### config.mk
export PLATFORM = ihp-sg13g2
export DESIGN_NAME = bank_write_dispatcher_flat
export DESIGN_NICKNAME = d
export VERILOG_FILES = /design/src/rtl/bank_write_dispatcher_if.sv /design/src/rtl/bank_write_dispatcher.sv /design/src/flat_wrapper.sv
export SDC_FILE = /design/constraint.sdc
export NUM_CORES = 1
export LEC_CHECK = 0
export BUFFER_PORTS_ARGS = -buffer_cell sg13g2_buf_4
export CAP_MARGIN = 40
export CELL_PAD_IN_SITES_DETAIL_PLACEMENT = 0
export CELL_PAD_IN_SITES_GLOBAL_PLACEMENT = 1
export CORE_MARGIN = 20
export CORE_UTILIZATION = 35
export CTS_CLUSTER_DIAMETER = 50
export DETAILED_ROUTE_END_ITERATION = 10
export PLACE_DENSITY = 0.75
export RECOVER_POWER = 50
export SLEW_MARGIN = 20
export SYNTH_ARGS = -nofsm -noshare
export SYNTH_HDL_FRONTEND = slang
export SYNTH_SLANG_ARGS = --single-unit
### constraint.sdc
create_clock -name clk -period 1.5 [get_ports clk]
set_clock_uncertainty 0.1 [all_clocks]
set_input_delay 0.45 -clock clk [delete_from_list [all_inputs] [get_ports clk]]
set_output_delay 0.45 -clock clk [all_outputs]
set_load 0.02 [all_outputs]
### src/rtl/bank_write_dispatcher_if.sv
// ---------------------------------------------------------------------------
// bank_write_dispatcher_if
// Bundles the load-control, input-stream and bank-write signals of the
// 16-bank write dispatcher.
//   start, skew_en       : load control (pulse + bank mapping select)
//   in_valid/in_data     : input word stream, in_ready is the backpressure
//   Q_in/wr_addr/wr_en   : broadcast data, shared row address, one-hot bank WE
//   busy/done            : transaction status
// master = stream producer / controller, slave = dispatcher.
// ---------------------------------------------------------------------------
interface bank_write_dispatcher_if #(
    parameter int DATA_W     = 16,
    parameter int ADDR_WIDTH = 6
);
    logic                  start;
    logic                  skew_en;
    logic                  in_valid;
    logic [DATA_W-1:0]     in_data;
    logic                  in_ready;
    logic [DATA_W-1:0]     Q_in;
    logic [ADDR_WIDTH-1:0] wr_addr;
    logic [15:0]           wr_en;
    logic                  busy;
    logic                  done;

    modport master (
        output start, skew_en, in_valid, in_data,
        input  in_ready, Q_in, wr_addr, wr_en, busy, done
    );

    modport slave (
        input  start, skew_en, in_valid, in_data,
        output in_ready, Q_in, wr_addr, wr_en, busy, done
    );
endinterface

### src/rtl/bank_write_dispatcher.sv
// ---------------------------------------------------------------------------
// bank_write_dispatcher
// Distributes a stream of N_WORDS coefficients over 16 memory banks. Each
// accepted word produces, one cycle later, a one-hot bank write enable, the
// shared row address and the broadcast write data. With skew enabled the
// bank is rotated by the row number so that both a full row and a full
// column can later be read without bank conflicts.
// Ports:
//   clk  : clock
//   rst  : synchronous active-high reset
//   bus  : bank_write_dispatcher_if.slave (start, skew_en, in_valid, in_data,
//          in_ready, Q_in, wr_addr, wr_en, busy, done)
// ---------------------------------------------------------------------------
module bank_write_dispatcher #(
    parameter int N_WORDS    = 1024,
    parameter int ADDR_WIDTH = 6,
    parameter int IDX_WIDTH  = 10,
    parameter int DATA_W     = 16
) (
    input  logic                    clk,
    input  logic                    rst,
    bank_write_dispatcher_if.slave  bus
);

    typedef enum logic [1:0] {
        S_IDLE,
        S_LOAD,
        S_FLUSH,
        S_DONE
    } state_t;

    state_t                r_state;
    logic [IDX_WIDTH-1:0]  r_idx;
    logic                  r_skew_q;
    logic                  r_in_ready;
    logic                  r_busy;
    logic                  r_done;
    logic [DATA_W-1:0]     r_q_in;
    logic [ADDR_WIDTH-1:0] r_wr_addr;
    logic [15:0]           r_wr_en;

    logic                  w_accept;
    logic [IDX_WIDTH-5:0]  w_row;
    logic [3:0]            w_col;
    logic [3:0]            w_bank;

    // Rotating the column by the low row bits places consecutive rows on
    // shifted banks; the 4-bit add wraps modulo 16.
    function automatic logic [3:0] map_bank(input logic [3:0] col,
                                            input logic [3:0] row_lsb,
                                            input logic       skew);
        return skew ? (col + row_lsb) : col;
    endfunction

    // r_in_ready is high exactly in LOAD, so it doubles as the state qualifier
    assign w_accept = r_in_ready & bus.in_valid;
    assign w_row    = r_idx[IDX_WIDTH-1:4];
    assign w_col    = r_idx[3:0];
    assign w_bank   = map_bank(w_col, w_row[3:0], r_skew_q);

    always_ff @(posedge clk) begin
        if (rst) begin
            r_state    <= S_IDLE;
            r_idx      <= '0;
            r_skew_q   <= 1'b0;
            r_in_ready <= 1'b0;
            r_busy     <= 1'b0;
            r_done     <= 1'b0;
            r_q_in     <= '0;
            r_wr_addr  <= '0;
            r_wr_en    <= '0;
        end else begin
            // write enable and done are single-cycle pulses unless re-asserted
            r_wr_en <= '0;
            r_done  <= 1'b0;
            case (r_state)
                S_IDLE: begin
                    if (bus.start) begin
                        r_skew_q   <= bus.skew_en;
                        r_idx      <= '0;
                        r_state    <= S_LOAD;
                        r_in_ready <= 1'b1;
                        r_busy     <= 1'b1;
                    end
                end
                S_LOAD: begin
                    if (w_accept) begin
                        r_q_in    <= bus.in_data;
                        r_wr_addr <= ADDR_WIDTH'(w_row);
                        r_wr_en   <= 16'h0001 << w_bank;
                        if (r_idx == IDX_WIDTH'(N_WORDS - 1)) begin
                            r_idx      <= '0;
                            r_state    <= S_FLUSH;
                            r_in_ready <= 1'b0;
                        end else begin
                            r_idx <= r_idx + IDX_WIDTH'(1);
                        end
                    end
                end
                S_FLUSH: begin
                    // the last write is on the outputs during this cycle
                    r_state <= S_DONE;
                    r_done  <= 1'b1;
                end
                S_DONE: begin
                    r_state <= S_IDLE;
                    r_busy  <= 1'b0;
                end
                default: begin
                    r_state    <= S_IDLE;
                    r_in_ready <= 1'b0;
                    r_busy     <= 1'b0;
                end
            endcase
        end
    end

    assign bus.in_ready = r_in_ready;
    assign bus.Q_in     = r_q_in;
    assign bus.wr_addr  = r_wr_addr;
    assign bus.wr_en    = r_wr_en;
    assign bus.busy     = r_busy;
    assign bus.done     = r_done;

endmodule

### src/flat_wrapper.sv
// flat-port wrapper written by rule: the top's interface ports become plain ports
module bank_write_dispatcher_flat 
#(
    parameter int N_WORDS    = 1024,
    parameter int ADDR_WIDTH = 6,
    parameter int IDX_WIDTH  = 10,
    parameter int DATA_W     = 16
)
  (clk, rst, bus_start, bus_skew_en, bus_in_valid, bus_in_data, bus_in_ready, bus_Q_in, bus_wr_addr, bus_wr_en, bus_busy, bus_done);
  bank_write_dispatcher_if #(.DATA_W(DATA_W), .ADDR_WIDTH(ADDR_WIDTH)) bus_i ();
  input  logic clk;
  input  logic rst;
  input wire logic [$bits(bus_i.start)-1:0] bus_start;
  input wire logic [$bits(bus_i.skew_en)-1:0] bus_skew_en;
  input wire logic [$bits(bus_i.in_valid)-1:0] bus_in_valid;
  input wire logic [$bits(bus_i.in_data)-1:0] bus_in_data;
  output wire logic [$bits(bus_i.in_ready)-1:0] bus_in_ready;
  output wire logic [$bits(bus_i.Q_in)-1:0] bus_Q_in;
  output wire logic [$bits(bus_i.wr_addr)-1:0] bus_wr_addr;
  output wire logic [$bits(bus_i.wr_en)-1:0] bus_wr_en;
  output wire logic [$bits(bus_i.busy)-1:0] bus_busy;
  output wire logic [$bits(bus_i.done)-1:0] bus_done;
  assign bus_i.start = bus_start;
  assign bus_i.skew_en = bus_skew_en;
  assign bus_i.in_valid = bus_in_valid;
  assign bus_i.in_data = bus_in_data;
  assign bus_in_ready = bus_i.in_ready;
  assign bus_Q_in = bus_i.Q_in;
  assign bus_wr_addr = bus_i.wr_addr;
  assign bus_wr_en = bus_i.wr_en;
  assign bus_busy = bus_i.busy;
  assign bus_done = bus_i.done;
  bank_write_dispatcher #(.N_WORDS(N_WORDS), .ADDR_WIDTH(ADDR_WIDTH), .IDX_WIDTH(IDX_WIDTH), .DATA_W(DATA_W)) u_core (.clk(clk), .rst(rst), .bus(bus_i));
endmodule
==> summary.txt, run 1 <==
Die area = 24300 um^2
Crit path max fanout = 8
Metal2 WL = 5040 um
Power Density = 449 nW/um^2
Fraction of layout cells with a size suffix above 1 = 9.66%
DP HPWL = 7180 um
Max incr delay on CP = 0.27 ns
Worst-case clock buffer depth = 2
Final period util = 90.6%
Final hold viol count = 0
CTS Buf Count = 9
Critical path type = reg2reg
Worst setup path startpoint = u_core.r_idx[6]
Tmin final = 1.36 ns
Antenna violations before repair = 0
Wire per inst = 21.9 um
Area contributors post-synth = dfrbpq_1 (56%), nand2_1 (8.8%), a21oi_1 (6.2%), nor2_1 (4.2%), nor3_1 (3.5%)
Pin count of the biggest net entering global routing = 9
TritonCTS clock tree = built
Synth Warn # = 1
Design area = 5840 um^2
Max Clk Rate = 736 MHz
Rel. slew slack = 87.6%
Ys flop type = dfrbpq_1
Final WL = 9070 um
Final slew viol count = 0
Metal3 Wirelength = 3820 um
CP max-delay cell = dfrbpq_1
Pleak = 442 nW
Max-fanout violation count = 0
Slew @ Worst Pin = 0.311 ns
Outcome = finished clean
Crit path buf inv count = 2
Max Cap Viol = 0
PortBufs = 61
Critical Path, Cell by Cell = inv_1 -> nand2_1 -> a21o_1 -> nand3_1 -> xnor2_1 -> buf_2 -> nor3_1
First-pass GRT wire length = 14100 um
Setup violators final = 0
Iteration-0 DRC Markers = 66
Tap cell count = 0
Footprint of the multi-input gates = 1790 um^2
H-Tree Level Count = 3
Root Driver = buf_4
I/O pin count = 62
Worst Path Arrival = 1.35 ns
Tightest Hold Check Type = reg2reg
Die Ht = 156 um
Delay-heaviest family, CP = simple AND/OR/NAND/NOR gates
Synth Instances = 277
RePlAce Congestion = 0.516
Vias in the first global route = 2231
P&R area growth vs syn = 24.6%
Row count = 29
#FFs+latches synth = 54
Clock transition at the registers of the reported paths = 0.05 ns
Core box area = 12600 um^2
Nets = 435
CP Launch Type = register
Final WS setup = 0.141 ns
CP required = 1.49 ns
Place WS = -0.00940 ns
Seq/Total Area, Yosys = 56.4%
Vias = 2162
RSZ-0062 raised after global routing = false
Filler Cell Count = 786
Count of unique library cells instantiated by Yosys = 29
Diodes inserted = 0
Die span in x = 156 um
Largest area contributor in the netlist = dfrbpq_1
Routed Metal4 length = 212 um
Startpoint of the worst register-to-register path = u_core.r_idx[6]
Worst-skew pair later-pin latency = 0.23 ns
Drt pass-1 iters = 4
Share of the synthesized area in the top cell type = 56.4%
R2r setup slk = 0.14 ns
Antenna Nets Post-Route = 0
Hold Path Origin = u_core.bus.Q_in[14]
Post-Syn Area = 4690 um^2
Synth Area per Inst = 16.9 um^2
Placement Cell Area = 5950 um^2
Setup crit end kind = register
Vias/cell = 5.22
GRT overflow = 0
Worst IR drop on VDD = 2.81 mV
GRT Util Overall = 5.20%
Register area = 2650 um^2
Starting density of the core = 37.2%
Clock sinks = 54
Drt drc = 0
==> cells in the final DEF, fill, tap and decap left out, drive strengths merged <==
cell type / n
nor4: 2
nand2: 57
buf: 100
and2: 7
mux2: 2
tiehi: 54
a22oi: 3
and3: 3
nor2b: 6
nor2: 27
a221oi: 4
o21ai: 7
xnor2: 8
a21oi: 32
or2: 4
xor2: 4
dfrbpq: 54
nand2b: 4
a21o: 1
nor3: 19
nand3: 4
inv: 8
nand3b: 1
nand4: 3
==> power breakdown <==
part	internal [W]	total [W]	switching, W
clock	0.000226	0.000534	0.000308
combinational	0.0000488	0.000119	0.0000702
sequential	0.00196	0.00197	0.00000880
total	0.00223	0.00262	0.000387
==> metrics by stage <==
stage                     cells  setup TNS [ns]  power, W  hold slack [ns]  utilization (%)
after floorplan             330               0   0.00206            0.194                -
after global placement      400               0   0.00212            0.187             47.1
after detailed placement    400        -0.00940   0.00212            0.195             47.1
after CTS                   411               0   0.00265            0.209             48.2
after global routing        414               0   0.00271            0.220             46.3
final                       414               0   0.00262            0.201             46.3
==> tightest hold or removal path, stage by stage, from the launching register on <==
cell and delay [ns]:
dfrbpq_1 0.19, nand2_1 0.04, a21oi_1 0.05
==> synthesized netlist by cell type (6+ instances only) <==
cell type and n:
nor3_1 18, a21oi_1 32, buf_1 12, nand2_1 57, xnor2_1 8, o21ai_1 7, inv_1 6, nor2_1 27
and2_1 7, nor2b_1 6, dfrbpq_1 54
==> final cells by class <==
class	count	area share, %
clock buffers	9	2.24
clock inverters	2	0.186
inverters	6	0.559
multi-input cells	198	30.6
flip-flops and latches	54	45.3
tie cells	54	6.71
repair buffers	91	14.4
==> worst paths after layout <==
kind	depth (start not counted)	to
max reg2reg	7	u_core.bus.wr_en[5]
max	7	u_core.bus.wr_en[5]
min reg2reg	2	u_core.bus.Q_in[14]
min	2	u_core.bus.Q_in[14]
==> sequential cells by signal, indices dropped and copies added, names as in the netlist <==
register	cells
u_core.bus.wr_addr	6
u_core.bus.in_ready	1
u_core.bus.wr_en	16
u_core.r_skew_q	1
u_core.bus.done	1
u_core.bus.Q_in	16
u_core.bus.busy	1
u_core.r_idx	10
u_core.r_state	2
==> timing repair <==
item	in CTS	in global routing
hold buffers	0	0
endpoints found under the setup margin	0	10
setup buffers	0	3
gates resized for setup	0	2
==> routing by layer <==
| metal | up-vias | part of all wire, % | track usage, % |
|---|---|---|---|
| Metal2 | 951 | 56 | 13.8 |
| Metal1 | 1185 | - | - |
| Metal5 | - | 0 | 0 |
| Metal4 | 0 | 2.3 | 0 |
| Metal3 | 26 | 42 | 7.71 |
==> cell families after synthesis <==
kind of cell    count (synthesis)  synth area share [%]
compound gates                 47                  9.74
xor+xnor                       12                  3.71
buf+inv                        24                  5.34
flops                          54                  56.4
mux                             2                 0.773
other cells                     1                 0.155
simple gates                  137                  23.9
Note: power is estimated with default switching activity, not from simulation.
==> run 2: changes to the inputs <==
==> constraint.sdc (replaced) <==
create_clock -name clk -period 1.5 [get_ports clk]
set_clock_uncertainty 0.1 [all_clocks]
set_input_delay 0.15 -clock clk [delete_from_list [all_inputs] [get_ports clk]]
set_output_delay 0.15 -clock clk [all_outputs]
set_load 0.02 [all_outputs]
==> run 2 against run 1 <==
Setup slack got worse by 0.060 ns. Clock power fell by 2%. Core utilization rose by 1.8 points. Highest routed layer unchanged. Flip-flop and latch count did not move. Register-to-register slack got worse by 0.06 ns. Sequential share of layout area fell by 1.7 points. Global-route usage barely moved. Combinational power rose by 23%. Critical endpoint is now u_core.bus.wr_en[6].
==> summary.txt, run 2 (synthesis gave the netlist of run 1 again) <==
Fraction of layout cells with a size suffix above 1 = 7.71% (-2.0 points)
I/O pin count = 62 (unchanged)
Worst-skew pair later-pin latency = 0.23 ns (about the same)
DP HPWL = 7030 um (-2.2%)
Combinational share of power = 5.5% (+1.0 points)
Tightest Hold Check Type = in2reg
Vias/cell = 5.03 (-3.8%)
Diodes inserted = 0 (unchanged)
Antenna violations before repair = 0 (unchanged)
Critical Path, Cell by Cell = buf_1 -> and2_1 -> a221oi_1 -> nor2_1 -> a221oi_1 -> nor3_1
Max-fanout violation count = 0 (unchanged)
Flop pwr share = 74.7% (-0.4 points)
Core box area = 12600 um^2 (unchanged)
CTS Buf Count = 9 (unchanged)
R2r setup slk = 0.08 ns (-0.06 ns)
CP max-delay cell = a221oi_1
Sw Ratio = 14.4% (-0.37 points)
RSZ-0062 raised after global routing = false
Power Internal = 0.00226 W (+1.0%)
GRT overflow = 0 (unchanged)
Pleak = 427 nW (-3.3%)
Most frequent cells in the layout = buf_1 (66), nand2_1 (57), tiehi (54)
Iteration-0 DRC Markers = 57 (-14%)
Critical path type = reg2reg
Row count = 29 (unchanged)
Worst-case clock buffer depth = 2 (unchanged)
CP required = 1.51 ns (+0.02 ns)
Final WS setup = 0.0809 ns (-0.0599 ns)
Worst path most repeated cell = a221oi_1
Rel. slew slack = 86.2% (-1.4 points)
Psw = 0.000379 W (-1.9%)
Final hold viol count = 0 (unchanged)
Footprint of the multi-input gates = 1790 um^2 (unchanged)
Total chip power = 0.00264 W (+0.59%)
Die area = 24300 um^2 (unchanged)
Metal3 Wirelength = 3750 um (-2.0%)
Setup crit end kind = register
TritonCTS clock tree = built
P&R area growth vs syn = 29.4%
Hold WS = 0.105 ns (-0.0963 ns)
First-pass GRT wire length = 14300 um (+1.3%)
Outcome = finished clean
Antenna Nets Post-Route = 0 (unchanged)
Starting density of the core = 37.2% (unchanged)
Tmin final = 1.42 ns (+0.0599 ns)
Final WL = 8880 um (-2.1%)
GRT Util Overall = 5.20% (about the same)
Pin count of the biggest net entering global routing = 9 (unchanged)
H-Tree Level Count = 3 (unchanged)
Vias = 2151 (-0.51%)
Slew @ Worst Pin = 0.346 ns (+0.0349 ns)
Final period util = 94.6% (+4.0 points)
Filler Cell Count = 792 (+0.76%)
Final slew viol count = 0 (unchanged)
Worst Path Arrival = 1.43 ns (+0.08 ns)
Routed Metal4 length = 52 um (-75%)
Wire per inst = 20.8 um (-5.3%)
Metal2 WL = 5080 um (+0.95%)
Die span in x = 156 um (unchanged)
Crit path max fanout = 7 (-1)
PortBufs = 61 (unchanged)
Clock transition at the registers of the reported paths = 0.05 ns (about the same)
Root Driver = buf_4
Register area = 2650 um^2 (unchanged)
Worst IR drop on VDD = 3.23 mV (+15%)
Drt drc = 0 (unchanged)
Max incr delay on CP = 0.33 ns (+0.06 ns)
RePlAce Congestion = 0.518 (+0.35%)
Power Density = 434 nW/um^2 (-3.2%)
Total negative slack = 0 ns (unchanged)
Max Clk Rate = 705 MHz (-4.2%)
Die Ht = 156 um (unchanged)
Max Cap Viol = 0 (unchanged)
Place WS = 0.0739 ns (+0.0833 ns)
Nets = 449 (+3.2%)
Tap cell count = 0 (unchanged)
Clock sinks = 54 (unchanged)
CP Launch Type = register
Setup violators final = 0 (unchanged)
Vias in the first global route = 2335 (+4.7%)
Clock power share = 19.8% (-0.6 points)
Most common cell after layout, fill and taps aside = buf_1
Drt pass-1 iters = 5 (+1)
==> run 2: cell types whose count changed in the layout (fill, tap and decap cells not counted) <==
cell,change
buf_2,-4
buf_1,+3
dlygate4sd3_1,+18
buf_8,-1
buf_4,-2
==> run 2: critical path, delay by kind of cell, from the launching register on <==
family	cells	cell delay, ns
buffers and inverters	1	0.12
AOI/OAI and AO/OA	2	0.55
DFF	1	0.25
and+or+nand+nor	3	0.29
==> run 2: through the flow <==
stage / area [um^2] / instances / utilization, %
after floorplan: 5080 / 330 / -
after global placement: 5940 / 399 / 47.0
after CTS: 6370 / 428 / 50.5
after detailed placement: 5940 / 399 / 47.0
final: 6070 / 428 / 48.1
after global routing: 6070 / 428 / 48.1
==> run 2: area by class of cell <==
class                   instances  area share [%]
tie cells                      54            6.46
clock inverters                 2           0.179
inverters                       6           0.538
multi-input cells             198            29.5
clock buffers                   9            2.15
repair buffers                105            17.6
flip-flops and latches         54            43.6
==> run 2: final timing paths <==
check | startpoint | end | cells past startpoint
worst min register to register | u_core.bus.Q_in[1] | u_core.bus.Q_in[1] | 2
worst max-delay path | u_core.r_idx[6] | u_core.bus.wr_en[6] | 6
worst max register to register | u_core.r_idx[6] | u_core.bus.wr_en[6] | 6
worst min-delay path | bus_start | u_core.r_state[0] | 4
==> run 2: power groups by stage <==
stage / registers [W] / logic, W / clock network [W]
after floorplan: 0.00200 / 0.0000568 / 0
after global placement: 0.00200 / 0.000124 / 0
after detailed placement: 0.00200 / 0.000124 / 0
after CTS: 0.00197 / 0.000154 / 0.000548
after global routing: 0.00197 / 0.000163 / 0.000595
final: 0.00197 / 0.000146 / 0.000522
==> run 2: routing by layer <==
layer   part of all wire, %  GRT usage, %
Metal2                   57          13.7
Metal3                   42          7.79
Metal4                 0.59             0
Metal5                    0             0
==> run 2: what timing repair did <==
action / 4_1_cts / 5_1_grt
hold endpoints to repair: 20 / 0
hold buffers: 18 / 0
endpoints found under the setup margin: 0 / 13
gates resized for setup: 0 / 2
setup buffers: 0 / 0
==> run 3: changes to the inputs <==
==> constraint.sdc (replaced) <==
create_clock -name clk -period 1.45 [get_ports clk]
set_clock_uncertainty 0.1 [all_clocks]
set_input_delay 0.145 -clock clk [delete_from_list [all_inputs] [get_ports clk]]
set_output_delay 0.145 -clock clk [all_outputs]
set_load 0.02 [all_outputs]
==> run 3 against run 2 <==
Worst hold slack lost 0.012 ns. Maximum frequency rose by 6.7%. Setup slack improved by 0.038 ns. Die area unchanged. Clock power is 5.2% higher. Flip-flop and latch count stayed put. Critical endpoint is now u_core.bus.wr_en[14].
==> summary.txt, run 3 (synthesis gave the netlist of run 1 again) <==
Outcome = finished clean
Worst-case clock buffer depth = 2 (unchanged)
Diodes inserted = 0 (unchanged)
H-Tree Level Count = 3 (unchanged)
Metal3 Wirelength = 3810 um (+1.7%)
Most common cell after layout, fill and taps aside = buf_1
Row count = 29 (unchanged)
Worst IR drop on VDD = 5.20 mV (+61%)
Combinational share of power = 5.5% (about the same)
Power Density = 444 nW/um^2 (+2.2%)
CP Launch Type = register
CTS Buf Count = 9 (unchanged)
I/O pin count = 62 (unchanged)
Drt pass-1 iters = 4 (-1)
Tightest Hold Check Type = in2reg
Fraction of layout cells with a size suffix above 1 = 8.64% (+0.93 points)
Post-Layout Cell Count = 440 (+2.8%)
Filler Cell Count = 767 (-3.2%)
RePlAce Congestion = 0.512 (-1.2%)
Max Cap Viol = 0 (unchanged)
PortBufs = 61 (unchanged)
Critical Path, Cell by Cell = inv_1 -> nand2_1 -> a21o_1 -> nand3_1 -> xor2_1 -> buf_2 -> nor3_1
Flop pwr share = 74.4% (-0.3 points)
RSZ-0062 raised after global routing = false
Setup crit end kind = register
Final hold viol count = 0 (unchanged)
Crit path buf inv count = 2 (+1)
Max incr delay on CP = 0.26 ns (-0.07 ns)
Pleak = 428 nW (+0.35%)
Worst-skew pair later-pin latency = 0.24 ns (about the same)
Nets = 461 (+2.7%)
Final WL = 9280 um (+4.4%)
Clock sinks = 54 (unchanged)
GRT Util Overall = 5.51% (+0.31 points)
Vias = 2210 (+2.7%)
Clock power share = 20.0% (+0.2 points)
Wire per inst = 21.1 um (+1.6%)
Slew @ Worst Pin = 0.182 ns (-0.164 ns)
Delay-heaviest family, CP = simple AND/OR/NAND/NOR gates
Vias in the first global route = 2391 (+2.4%)
Power Internal = 0.00234 W (+3.5%)
Rel. slew slack = 92.8% (+6.6 points)
CP required = 1.45 ns (-0.06 ns)
Most frequent cells in the layout = buf_1 (76), nand2_1 (57), tiehi (54)
Setup violators final = 0 (unchanged)
Die area = 24300 um^2 (unchanged)
Final core utilization = 48.8% (+0.73 points)
Root Driver = buf_4
Final slew viol count = 0 (unchanged)
Critical path type = reg2reg
Psw = 0.000401 W (+5.8%)
Worst Path Arrival = 1.33 ns (-0.10 ns)
Starting density of the core = 37.2% (unchanged)
Max-fanout violation count = 0 (unchanged)
GRT overflow = 0 (unchanged)
P&R area growth vs syn = 31.4%
TritonCTS clock tree = built
Metal2 WL = 5320 um (+4.7%)
Final period util = 91.8% (-2.8 points)
Iteration-0 DRC Markers = 77 (+35%)
Max Clk Rate = 752 MHz (+6.7%)
Antenna Nets Post-Route = 0 (unchanged)
CP max-delay cell = dfrbpq_1
Sw Ratio = 14.7% (+0.28 points)
Die Ht = 156 um (unchanged)
Crit path max fanout = 7 (unchanged)
Tmin final = 1.33 ns (-0.0885 ns)
First-pass GRT wire length = 15100 um (+5.3%)
Placed insts = 406 (+1.8%)
Routed Metal4 length = 144 um (+180%)
Core box area = 12600 um^2 (unchanged)
Pin count of the biggest net entering global routing = 9 (unchanged)
Die span in x = 156 um (unchanged)
Total chip power = 0.00274 W (+3.8%)
DP HPWL = 7130 um (+1.5%)
Drt drc = 0 (unchanged)
Placement Cell Area = 5990 um^2 (+0.83%)
Tap cell count = 0 (unchanged)
Vias/cell = 5.02 (about the same)
Clock transition at the registers of the reported paths = 0.05 ns (about the same)
Antenna violations before repair = 0 (unchanged)
Design area = 6160 um^2 (+1.5%)
[run 3: cell type report]
type / instances / area, um^2 / area share [%]
Multi-Input combinational cell: 198 / 1790 / 29.0
Timing Repair Buffer: 117 / 1160 / 18.8
Tie cell: 54 / 392 / 6.36
Clock buffer: 9 / 131 / 2.12
Sequential cell: 54 / 2650 / 43.0
Inverter: 6 / 32.7 / 0.530
Clock inverter: 2 / 10.9 / 0.177
[run 3: metrics by stage]
step	setup slack [ns]	setup TNS [ns]	hold slack [ns]
floorplan	0.170	0	0.151
global placement	0.0889	0	0.189
detailed placement	-0.00161	-0.00161	0.195
CTS	0.0186	0	0.0857
global route	0.00932	0	0.0938
finish	0.119	0	0.0931
[run 3: per-layer routing]
layer | vias to the layer above | GRT usage (%) | part of all wire [%]
Metal4 | 0 | 0 | 1.6
Metal3 | 28 | 7.95 | 41
Metal1 | 1236 | - | -
Metal2 | 946 | 14.9 | 57
Metal5 | - | 0 | 0
[run 3: path summary, 6_finish.rpt]
path	depth (start not counted)	to	start	slack [ns]
worst min-delay path	3	u_core.bus.Q_in[14]	rst	0.09
worst max-delay path	7	u_core.bus.wr_en[14]	u_core.r_idx[6]	0.12
worst min register to register	2	u_core.bus.Q_in[8]	u_core.bus.Q_in[8]	0.20
worst max register to register	7	u_core.bus.wr_en[14]	u_core.r_idx[6]	0.12
[run 3: worst min-delay path, cell delays in order]
cell     delay (ns)
buf_4          0.08
buf_1          0.12
a21oi_1        0.05
[run 3: what timing repair did]
action	CTS	global route
endpoints found under the setup margin	5	16
setup buffers	2	4
hold buffers	17	0
pin swaps	0	2
hold endpoints to repair	17	0
resized for setup	0	5
[run 3: power groups by stage]
| stage | clock, W | sequential (W) | combinational [W] |
|---|---|---|---|
| 2_1_floorplan | 0 | 0.00207 | 0.0000587 |
| 6_report | 0.000549 | 0.00204 | 0.000151 |
| 4_1_cts | 0.000578 | 0.00204 | 0.000157 |
| 3_3_place_gp | 0 | 0.00207 | 0.000128 |
| 3_5_place_dp | 0 | 0.00207 | 0.000128 |
| 5_1_grt | 0.000627 | 0.00203 | 0.000169 |
